$ cat src/rtl/alct_tx_pkg.sv
// Shared types and bit positions for the ALCT transmit frame builder.
// Holds FSM state encodings, frame width and tx bit-position constants.
package alct_tx_pkg;

  localparam int FRAME_W = 10;

  typedef enum logic [1:0] {
    ST_IDLE,
    ST_START,
    ST_DATA,
    ST_GAP
  } seq_state_t;

  // tx_1st bit positions
  localparam int B_L1A   = 0;
  localparam int B_BX0   = 1;
  localparam int B_INJ   = 2;
  localparam int B_TRG   = 3;
  localparam int B_FRAME = 4;
  localparam int B_START = 5;
  localparam int B_LO    = 6;

  // tx_2nd bit positions
  localparam int B_HI    = 0;
  localparam int B_PAR   = 4;

endpackage

$ cat src/rtl/alct_tx_frame_builder_if.sv
// Sequencer command bus: write strobe/data in, status out.
// master = command source, slave = frame builder.
interface alct_tx_frame_builder_if #(
  parameter int CMD_WIDTH = 16
);

  logic                 seq_cmd_wr;
  logic [CMD_WIDTH-1:0] seq_cmd_data;
  logic                 seq_busy;
  logic                 seq_full;
  logic                 seq_overflow;
  logic [15:0]          seq_sent_cnt;

  modport master (
    output seq_cmd_wr,
    output seq_cmd_data,
    input  seq_busy,
    input  seq_full,
    input  seq_overflow,
    input  seq_sent_cnt
  );

  modport slave (
    input  seq_cmd_wr,
    input  seq_cmd_data,
    output seq_busy,
    output seq_full,
    output seq_overflow,
    output seq_sent_cnt
  );

endinterface

$ cat src/rtl/alct_tx_cmd_fifo.sv
// Synchronous command FIFO: clock, clr, wr/wr_data, rd/rd_data,
// full, empty, count. A write while full is taken only with a read.
module alct_tx_cmd_fifo #(
  parameter int W     = 16,
  parameter int DEPTH = 4,
  parameter int CW    = $clog2(DEPTH + 1)
) (
  input  logic          clock,
  input  logic          clr,
  input  logic          wr,
  input  logic [W-1:0]  wr_data,
  input  logic          rd,
  output logic [W-1:0]  rd_data,
  output logic          full,
  output logic          empty,
  output logic [CW-1:0] count
);

  localparam int PW = (DEPTH > 1) ? $clog2(DEPTH) : 1;

  logic [W-1:0]  mem [DEPTH];
  logic [PW-1:0] wp;
  logic [PW-1:0] rp;
  logic          do_wr;
  logic          do_rd;

  assign full    = (count == CW'(DEPTH));
  assign empty   = (count == '0);
  assign do_rd   = rd & ~empty;
  assign do_wr   = wr & (~full | do_rd);
  assign rd_data = mem[rp];

  always_ff @(posedge clock) begin
    if (do_wr) mem[wp] <= wr_data;
  end

  always_ff @(posedge clock) begin
    if (clr) begin
      wp    <= '0;
      rp    <= '0;
      count <= '0;
    end else begin
      if (do_wr) wp <= wp + 1'b1;
      if (do_rd) rp <= rp + 1'b1;
      case ({do_wr, do_rd})
        2'b10:   count <= count + 1'b1;
        2'b01:   count <= count - 1'b1;
        default: count <= count;
      endcase
    end
  end

endmodule

$ cat src/rtl/alct_tx_frame_builder.sv
// ALCT per-bx tx frame builder: fast bits merged with FIFO-queued
// sequencer commands. Ports: clock, clr, tx_en, l1a, bx0, ext_inject,
// ext_trig, seq (command bus slave), tx_1st, tx_2nd.
// Option: ALCT_TX_PARITY_EN puts odd parity of the word in tx_2nd[4].
module alct_tx_frame_builder
  import alct_tx_pkg::*;
#(
  parameter int CMD_WIDTH  = 16,
  parameter int FIFO_DEPTH = 4,
  parameter int GAP_BX     = 1
) (
  input  logic               clock,
  input  logic               clr,
  input  logic               tx_en,
  input  logic               l1a,
  input  logic               bx0,
  input  logic               ext_inject,
  input  logic               ext_trig,
  alct_tx_frame_builder_if.slave seq,
  output logic [FRAME_W-1:0] tx_1st,
  output logic [FRAME_W-1:0] tx_2nd
);

  localparam int NBYTES = CMD_WIDTH / 8;
  localparam int IW = (NBYTES > 1) ? $clog2(NBYTES) : 1;
  localparam int GW = 4;
  localparam int CW = $clog2(FIFO_DEPTH + 1);

  seq_state_t st, st_n;
  logic [IW-1:0]        idx, idx_n;
  logic [GW-1:0]        gap, gap_n;
  logic                 pop, done;
  logic [CMD_WIDTH-1:0] cmd_q;
  logic [CMD_WIDTH-1:0] f_rd_data;
  logic                 f_full, f_empty;
  logic [CW-1:0]        f_count;
  logic                 ovf_q;
  logic [15:0]          cnt_q;
  logic                 frame_b, start_b;
  logic [7:0]           byte_n;
  logic [FRAME_W-1:0]   w1, w2;

  alct_tx_cmd_fifo #(
    .W     (CMD_WIDTH),
    .DEPTH (FIFO_DEPTH),
    .CW    (CW)
  ) u_fifo (
    .clock   (clock),
    .clr     (clr),
    .wr      (seq.seq_cmd_wr),
    .wr_data (seq.seq_cmd_data),
    .rd      (pop),
    .rd_data (f_rd_data),
    .full    (f_full),
    .empty   (f_empty),
    .count   (f_count)
  );

  assign seq.seq_busy     = (st != ST_IDLE) | ~f_empty;
  assign seq.seq_full     = (f_count == CW'(FIFO_DEPTH));
  assign seq.seq_overflow = ovf_q;
  assign seq.seq_sent_cnt = cnt_q;

  always_ff @(posedge clock) begin
    if (clr) begin
      st  <= ST_IDLE;
      idx <= '0;
      gap <= '0;
    end else begin
      st  <= st_n;
      idx <= idx_n;
      gap <= gap_n;
    end
  end

  // tx_en=0 leaves every next value equal to the current one
  always_comb begin
    st_n  = st;
    idx_n = idx;
    gap_n = gap;
    pop   = 1'b0;
    done  = 1'b0;
    if (tx_en) begin
      unique case (st)
        ST_IDLE: begin
          if (!f_empty) begin
            pop  = 1'b1;
            st_n = ST_START;
          end
        end
        ST_START: begin
          st_n  = ST_DATA;
          idx_n = '0;
        end
        ST_DATA: begin
          if (idx == IW'(NBYTES - 1)) begin
            done  = 1'b1;
            idx_n = '0;
            gap_n = '0;
            st_n  = (GAP_BX > 0) ? ST_GAP : ST_IDLE;
          end else begin
            idx_n = idx + 1'b1;
          end
        end
        ST_GAP: begin
          if (gap == GW'(GAP_BX - 1)) st_n = ST_IDLE;
          else gap_n = gap + 1'b1;
        end
        default: st_n = ST_IDLE;
      endcase
    end
  end

  // Decoded from the next state so the seq bits land in the
  // same output register edge as the state change.
  always_comb begin
    frame_b = 1'b0;
    start_b = 1'b0;
    byte_n  = 8'h00;
    unique case (st_n)
      ST_START: begin
        frame_b = 1'b1;
        start_b = 1'b1;
      end
      ST_DATA: begin
        frame_b = 1'b1;
        byte_n  = 8'(cmd_q >> {idx_n, 3'b000});
      end
      default: ;
    endcase
  end

  always_comb begin
    w1 = '0;
    w2 = '0;
    w1[B_L1A]     = l1a;
    w1[B_BX0]     = bx0;
    w1[B_INJ]     = ext_inject;
    w1[B_TRG]     = ext_trig;
    w1[B_FRAME]   = frame_b;
    w1[B_START]   = start_b;
    w1[B_LO +: 4] = byte_n[3:0];
    w2[B_HI +: 4] = byte_n[7:4];
`ifdef ALCT_TX_PARITY_EN
    w2[B_PAR]     = ~(^{w2, w1});
`else
`endif
  end

  always_ff @(posedge clock) begin
    if (clr) begin
      tx_1st <= '0;
      tx_2nd <= '0;
      cmd_q  <= '0;
      ovf_q  <= 1'b0;
      cnt_q  <= '0;
    end else begin
      tx_1st <= tx_en ? w1 : '0;
      tx_2nd <= tx_en ? w2 : '0;
      if (pop) cmd_q <= f_rd_data;
      if (seq.seq_cmd_wr && f_full && !pop) ovf_q <= 1'b1;
      if (done && cnt_q != 16'hFFFF) cnt_q <= cnt_q + 1'b1;
    end
  end

endmodule

$ cat src/flat_wrapper.sv
// flat-port wrapper written by rule: the top's interface ports become plain ports
module alct_tx_frame_builder_flat import alct_tx_pkg::*;
#(
  parameter int CMD_WIDTH  = 16,
  parameter int FIFO_DEPTH = 4,
  parameter int GAP_BX     = 1
)
  (clock, clr, tx_en, l1a, bx0, ext_inject, ext_trig, tx_1st, tx_2nd, seq_seq_cmd_wr, seq_seq_cmd_data, seq_seq_busy, seq_seq_full, seq_seq_overflow, seq_seq_sent_cnt);
  alct_tx_frame_builder_if #(.CMD_WIDTH(CMD_WIDTH)) seq_i ();
  input  logic clock;
  input  logic clr;
  input  logic tx_en;
  input  logic l1a;
  input  logic bx0;
  input  logic ext_inject;
  input  logic ext_trig;
  output logic [FRAME_W-1:0] tx_1st;
  output logic [FRAME_W-1:0] tx_2nd;
  input wire logic [$bits(seq_i.seq_cmd_wr)-1:0] seq_seq_cmd_wr;
  input wire logic [$bits(seq_i.seq_cmd_data)-1:0] seq_seq_cmd_data;
  output wire logic [$bits(seq_i.seq_busy)-1:0] seq_seq_busy;
  output wire logic [$bits(seq_i.seq_full)-1:0] seq_seq_full;
  output wire logic [$bits(seq_i.seq_overflow)-1:0] seq_seq_overflow;
  output wire logic [$bits(seq_i.seq_sent_cnt)-1:0] seq_seq_sent_cnt;
  assign seq_i.seq_cmd_wr = seq_seq_cmd_wr;
  assign seq_i.seq_cmd_data = seq_seq_cmd_data;
  assign seq_seq_busy = seq_i.seq_busy;
  assign seq_seq_full = seq_i.seq_full;
  assign seq_seq_overflow = seq_i.seq_overflow;
  assign seq_seq_sent_cnt = seq_i.seq_sent_cnt;
  alct_tx_frame_builder #(.CMD_WIDTH(CMD_WIDTH), .FIFO_DEPTH(FIFO_DEPTH), .GAP_BX(GAP_BX)) u_core (.clock(clock), .clr(clr), .tx_en(tx_en), .l1a(l1a), .bx0(bx0), .ext_inject(ext_inject), .ext_trig(ext_trig), .seq(seq_i), .tx_1st(tx_1st), .tx_2nd(tx_2nd));
endmodule
$ cat config.mk
export PLATFORM = ihp-sg13g2
export DESIGN_NAME = alct_tx_frame_builder_flat
export DESIGN_NICKNAME = d
export VERILOG_FILES = /design/src/rtl/alct_tx_pkg.sv /design/src/rtl/alct_tx_frame_builder_if.sv /design/src/rtl/alct_tx_cmd_fifo.sv /design/src/rtl/alct_tx_frame_builder.sv /design/src/flat_wrapper.sv
export SDC_FILE = /design/constraint.sdc
export NUM_CORES = 1
export LEC_CHECK = 0
export BUFFER_PORTS_ARGS = -buffer_cell sg13g2_buf_2
export CAP_MARGIN = 30
export CORE_MARGIN = 20
export CORE_UTILIZATION = 40
export CTS_CLUSTER_DIAMETER = 60
export DETAILED_ROUTE_END_ITERATION = 7
export GPL_TIMING_DRIVEN = 0
export PLACE_DENSITY_LB_ADDON = 0.1
export SLEW_MARGIN = 10
export SYNTH_ARGS = -nofsm -noshare
export SYNTH_HDL_FRONTEND = slang
export SYNTH_HIERARCHICAL = 1
export SYNTH_SLANG_ARGS = --single-unit
$ cat constraint.sdc
create_clock -name clock -period 4.8 [get_ports clock]
set_input_delay 0.24 -clock clock [delete_from_list [all_inputs] [get_ports clock]]
set_output_delay 0.24 -clock clock [all_outputs]
set_load 0.02 [all_outputs]
==> run_results.csv, run 1 <==
group,metric,value,unit
run_status,status,"finished with violations",
run_status,violations,"fanout limit",
grt,grt_usage,6.30,%
timing,rsz0062_at_grt,"false",
synthesis,synth-seq-cells,127,
floorplanning,coreArea,26100,sq um
worst_setup_path,critPathArrivalTime,3420,ps
synthesis,synthXorXnorAreaFrac,1.07,%
timing,tns,0,ps
route,wire_per_inst,25.2,um
power,pwr-share-seq,51.8,%
cells_and_area,stdcell_count,765,
clock_network,cts_hold_buf,0,
synthesis,ys.flop_type,"dfrbpq_1",
job,max_cap_violations,0,
route,drtIter0Drc,190,
power,power,0.00337,W
power,netSwitchingFraction,16.1,%
cells_and_area,antenna_cells,0,
synthesis,syn_area,10900,sq um
synthesis,synth-compound-area-share,4.65,%
clock_network,cts.clk_slew.worst_paths,20,ps
clock_network,htreeDepth,5,
cells_and_area,final_area,14100,sq um
timing,worst_slew_pin_slew,423,ps
timing,slew-limit-headroom,83.1,%
floorplanning,die_w,205,um
timing,drv_fanout,1,
power,p_clk_share,40.7,%
floorplanning,die_height,205,um
power,switching_power,0.000542,W
route,metal4_length,159,um
clock_network,numClockSinks,127,
synthesis,yosysTopAreaCell,"dfrbpq_1",
floorplanning,die_area,42000,sq um
synthesis,synth_top_area_share,57.2,%
grt,grt_max_degree,17,
worst_hold_path,hold_depth,2,
worst_setup_path,critical_path.startpoint_type,"flop",
worst_setup_path,reg2regPathDepth,17,
place,numPortBuffers,55,
synthesis,synthSimpleGateAreaFrac,13.3,%
worst_hold_path,hold_path.class,"input pin to flop",
power,internal_power,0.00283,W
clock_network,clk_latency,370,ps
route,vias_per_cell,5.45,
grt,antenna_found_initial,0,
place,dp_cells,712,
worst_setup_path,worstPathRequired,5040,ps
cells_and_area,fillers,1413,
cells_and_area,area_growth,29.2,%
grt,grt_pass1_wl,30100,um
worst_setup_path,cp_max_fo,8,
synthesis,ys_seq_area_share,57.2,%
timing,finalSetupViolCount,0,
clock_network,numCtsBuffers,49,
grt,busiest_layer,"Metal2",
route,metal2_length,9810,um
floorplanning,rows,42,
timing,slew_violations,0,
synthesis,synth.avg_cell_area,21.6,sq um
synthesis,synth_comb_area_leader,"multiplexers",
worst_setup_path,end_kind,"flop",
power,combinationalPowerShare,7.5,%
power,power_density,240,nW/um^2
grt,grt_util_metal3,11.0,%
route,wl,19300,um
grt,grt_pass1_vias,4510,
clock_network,post-cts-setup-buffer-count,0,
clock_network,cts.path.max_buffers,3,
place,globalplace.congestion,0.503,
clock_network,cts_resized,0,
clock_network,cts_tree,"built",
grt,use_metal4,0,%
timing,period_share,66.2,%
power,vdd_drop_max,3830,uV
worst_setup_path,path_class,"flop to flop",
synthesis,yosysWarnings,5,
route,antenna_left,0,
timing,fin_crit,3180,ps
place,place.detailed.hpwl,14400,um
timing,timing.fmax,0.315,GHz
synthesis,synthMuxAreaShare,19.0,%
cells_and_area,num-nets-final,790,
clock_network,clockRootBuffer,"buf_8",
timing,hold_violations,0,
timing,whs,33.9,ps
floorplanning,boundaryPins,63,
cells_and_area,drive_gt1_share,20.7,%
synthesis,postSynthCellCount,503,
synthesis,synth.distinct_cells,37,
power,p_leak,850,nW
place,place_area,12500,sq um
grt,grt_overflow,0,
route,wl_metal3,9310,um
synthesis,synth_most_common_cell,"dfrbpq_1",
route,drt-pass1-iter-count,4,
synthesis,synthTopCellsByCount,"127 x dfrbpq_1, 45 x mux2_1, 40 x nand2_1, 32 x mux2_2, 31 x a21oi_1",
route,drc,0,
grt,gr-usage-metal2,14.5,%
route,vias,4170,
floorplanning,start_util,41.6,%
timing,fin_skew,6.42,ps
synthesis,netlist_top_cells_area,"dfrbpq_1 57%, mux2_1 7.5%, mux2_2 5.9%",
floorplanning,tap-cell-count,0,
[power by group through the flow]
| stage | clock, W | combinational (W) | sequential [W] |
|---|---|---|---|
| floorplan | 0 | 0.000201 | 0.00173 |
| global placement | 0 | 0.000241 | 0.00175 |
| CTS | 0.00139 | 0.000253 | 0.00175 |
| finish | 0.00137 | 0.000253 | 0.00175 |
| global route | 0.00145 | 0.000278 | 0.00176 |
| detailed placement | 0 | 0.000251 | 0.00176 |
[state kept, by name, indices dropped and copies added (netlist names), named ones only]
| signal | cells |
|---|---|
| u_core/cmd_q | 16 |
| u_core/gap | 4 |
| u_core/idx | 1 |
| u_core/seq.seq_overflow | 1 |
| u_core/seq.seq_sent_cnt | 16 |
| u_core/st | 2 |
| u_core/tx_1st | 10 |
| u_core/tx_2nd | 4 |
| u_core/u_fifo/count | 3 |
| u_core/u_fifo/mem | 64 |
| u_core/u_fifo/rp | 2 |
| u_core/u_fifo/wp | 2 |
[worst paths after layout]
check	from	to	slack (ps)
setup / recovery	u_core/u_fifo/count[1]	u_core/u_fifo/mem[2][14]	1620
hold / removal	ext_trig	u_core/tx_1st[3]	30
setup reg to reg	u_core/u_fifo/count[1]	u_core/u_fifo/mem[2][14]	1620
hold reg to reg	u_core/seq.seq_overflow	u_core/seq.seq_overflow	290
[metal layers]
layer | vias to the layer above | share of wire [%]
Metal1 | 2278 | -
Metal2 | 1857 | 51
Metal3 | 35 | 48
Metal4 | 0 | 0.82
Metal5 | - | 0
[cells in the final DEF, fill, tap and decap left out, drive strengths merged, types with 9 or more instances in the layout]
| cell type | count |
|---|---|
| buf | 158 |
| dfrbpq | 127 |
| tiehi | 127 |
| mux2 | 77 |
| nand2 | 40 |
| a21oi | 32 |
| inv | 31 |
| nor3 | 31 |
| nor2 | 30 |
| mux4 | 16 |
| o21ai | 13 |
| nor2b | 10 |
| nand4 | 9 |
| and2 | 9 |
[kinds of logic (layout without fill, tap and decap cells)]
| group | Yosys count | in the layout |
|---|---|---|
| compound gates | 52 | 52 |
| xor+xnor | 8 | 8 |
| buf+inv | 60 | 192 |
| flops | 127 | 127 |
| mux | 93 | 93 |
| other cells | 3 | 133 |
| simple gates | 160 | 160 |
[layout make-up]
type | count | area [sq um] | area share (%)
sequential | 127 | 6220 | 44.3
multi-input combinational | 313 | 4140 | 29.4
clock buffer | 49 | 1500 | 10.7
tie | 133 | 965 | 6.87
timing repair buffer | 82 | 722 | 5.14
buffer | 30 | 341 | 2.43
inverter | 30 | 163 | 1.16
clock inverter | 1 | 5.44 | 0.0387
[critical path: stages, from the launching register on]
cell and delay (ps):
dfrbpq_1 190, buf_8 80, buf_1 140, nor3_1 150
nand3b_1 130, buf_2 100, buf_1 170, inv_1 100
buf_1 200, buf_2 130, buf_1 160, buf_1 200
or2_2 130, o21ai_1 120, nor3_2 360, buf_8 180
buf_1 260, mux2_2 240
[per-stage QoR]
step	util [%]	setup slack, ps
floorplan	-	3040
global placement	47.2	2560
detailed placement	47.8	1590
CTS	53.6	1580
global route	53.8	1290
finish	53.8	1620
No activity file was read; power rests on OpenSTA's default activity.
==> inputs of run 2 (changes only) <==
==> constraint.sdc (replaced) <==
create_clock -name clock -period 3.1 [get_ports clock]
set_input_delay 0.155 -clock clock [delete_from_list [all_inputs] [get_ports clock]]
set_output_delay 0.155 -clock clock [all_outputs]
set_load 0.02 [all_outputs]
==> run_results.csv, run 2 (synthesis gave the netlist of run 1 again) <==
group,metric,value,unit
run_status,status,"finished with violations",
run_status,violations,"fanout limit",
timing,tns,0,ps
clock_network,numClockSinks,127,
power,p_leak,836,nW
timing,worst_slew_pin_slew,425,ps
floorplanning,die_area,42000,sq um
route,vias,4261,
job,max_cap_violations,0,
floorplanning,boundaryPins,63,
floorplanning,coreArea,26100,sq um
route,wl,19500,um
worst_hold_path,hold_path.class,"input pin to flop",
grt,grt_usage,6.35,%
floorplanning,start_util,41.6,%
floorplanning,die_w,205,um
floorplanning,die_height,205,um
clock_network,htreeDepth,5,
floorplanning,rows,42,
clock_network,cts.clk_slew.worst_paths,20,ps
floorplanning,tap-cell-count,0,
cells_and_area,largest_reg_flops,64,
cells_and_area,top_register,"u_core/u_fifo/mem",
grt,grt_pass1_vias,4602,
clock_network,numCtsBuffers,49,
worst_setup_path,r2r_setup_slack,280,ps
route,drt-pass1-iter-count,4,
clock_network,cts_tree,"built",
route,drtIter0Drc,193,
place,place_worst_setup_slack,-109,ps
cells_and_area,mostFrequentLayoutCells,"127 x dfrbpq_1, 127 x tiehi, 64 x buf_2, 46 x buf_1, 45 x mux2_1",
route,antenna_left,0,
power,power_density,364,nW/um^2
grt,grt_max_degree,17,
timing,finalSetupViolCount,0,
timing,timing.fmax,0.354,GHz
cells_and_area,num-nets-final,814,
cells_and_area,area_growth,32.2,%
timing,slew-limit-headroom,83.0,%
timing,fin_skew,6.55,ps
timing,period_share,91.1,%
route,vias_per_cell,5.40,
worst_setup_path,path_class,"flop to flop",
worst_setup_path,critPathArrivalTime,3070,ps
clock_network,cts.path.max_buffers,3,
worst_setup_path,worstPathRequired,3340,ps
grt,grt_pass1_wl,30400,um
route,wire_per_inst,24.7,um
place,numPortBuffers,55,
place,place.detailed.hpwl,14400,um
worst_setup_path,end_kind,"flop",
clock_network,clk_latency,370,ps
timing,worst_slack,277,ps
clock_network,clockRootBuffer,"buf_8",
worst_setup_path,cp_max_fo,8,
grt,antenna_found_initial,0,
power,vdd_drop_max,5920,uV
timing,slew_violations,0,
timing,rsz0062_at_grt,"false",
timing,hold_violations,0,
timing,drv_fanout,1,
worst_setup_path,critical_path.startpoint_type,"flop",
grt,grt_overflow,0,
place,globalplace.congestion,0.503,
cells_and_area,drive_gt1_share,20.7,%
route,drc,0,
timing,fin_crit,2820,ps
cells_and_area,antenna_cells,0,
-- run 2: changes by cell type in the layout (fill, tap and decap cells not counted), sizes merged --
cell,before,now
dlygate4sd3,3,19
buf,158,166
-- run 2: area by class of cell --
type                            instances  area, sq um
Buffer                                 30          341
Clock buffer                           49         1500
Clock inverter                          1         5.44
Fill cell                            1392        11700
Inverter                               30          163
Multi-Input combinational cell        313         4140
Sequential cell                       127         6220
Tie cell                              133          965
Timing Repair Buffer                  106         1050
-- run 2: per-stage QoR --
| stage | util, % | std cells | hold WS (ps) | area, sq um | power, W |
|---|---|---|---|---|---|
| global placement | 47.2 | 688 | 284 | 12300 | 0.00308 |
| detailed placement | 47.8 | 712 | 294 | 12500 | 0.00311 |
| floorplan | - | 633 | 208 | 11800 | 0.00299 |
| global route | 55.1 | 789 | 0.144 | 14400 | 0.00541 |
| finish | 55.1 | 789 | 23.7 | 14400 | 0.00524 |
| CTS | 54.9 | 783 | 4.21 | 14300 | 0.00527 |
-- run 2: worst paths after layout --
kind / startpoint / to / depth (start not counted)
worst max-delay path: u_core/u_fifo/count[1] / u_core/u_fifo/mem[2][14] / 17
worst min register to register: u_core/seq.seq_overflow / u_core/seq.seq_overflow / 2
worst min-delay path: seq_seq_cmd_data[1] / u_core/u_fifo/mem[1][1] / 2
worst max register to register: u_core/u_fifo/count[1] / u_core/u_fifo/mem[2][14] / 17
-- run 2: worst max-delay path, stage by stage (launching register included) --
cell	delay, ps
dfrbpq_1	190
buf_8	80
buf_1	150
nor3_2	100
nand3b_1	120
buf_2	100
buf_1	170
inv_1	100
buf_1	200
buf_2	130
buf_1	160
buf_1	200
or2_2	130
o21ai_1	130
nor3_2	210
buf_8	130
buf_2	170
mux2_2	210
-- run 2: routing by layer --
layer | GRT usage [%] | vias to the layer above | wire length (um)
Metal1 | - | 2330 | -
Metal2 | 14.8 | 1892 | 10100
Metal3 | 11.0 | 37 | 9310
Metal4 | 0 | 2 | 144
Metal5 | 0 | - | 5
-- run 2: repair_timing --
action | in CTS | in global routing
endpoints found under the setup margin | 32 | 32
resized for setup | 1 | 3
hold buffers | 19 | 0
pin swaps | 2 | 2
setup buffers | 2 | 6
endpoints found under the hold margin | 42 | 0
-- run 2: power by group --
group,switching (W),internal (W)
Combinational,0.000147,0.000261
Sequential,0.0000973,0.00261
Clock,0.000600,0.00153
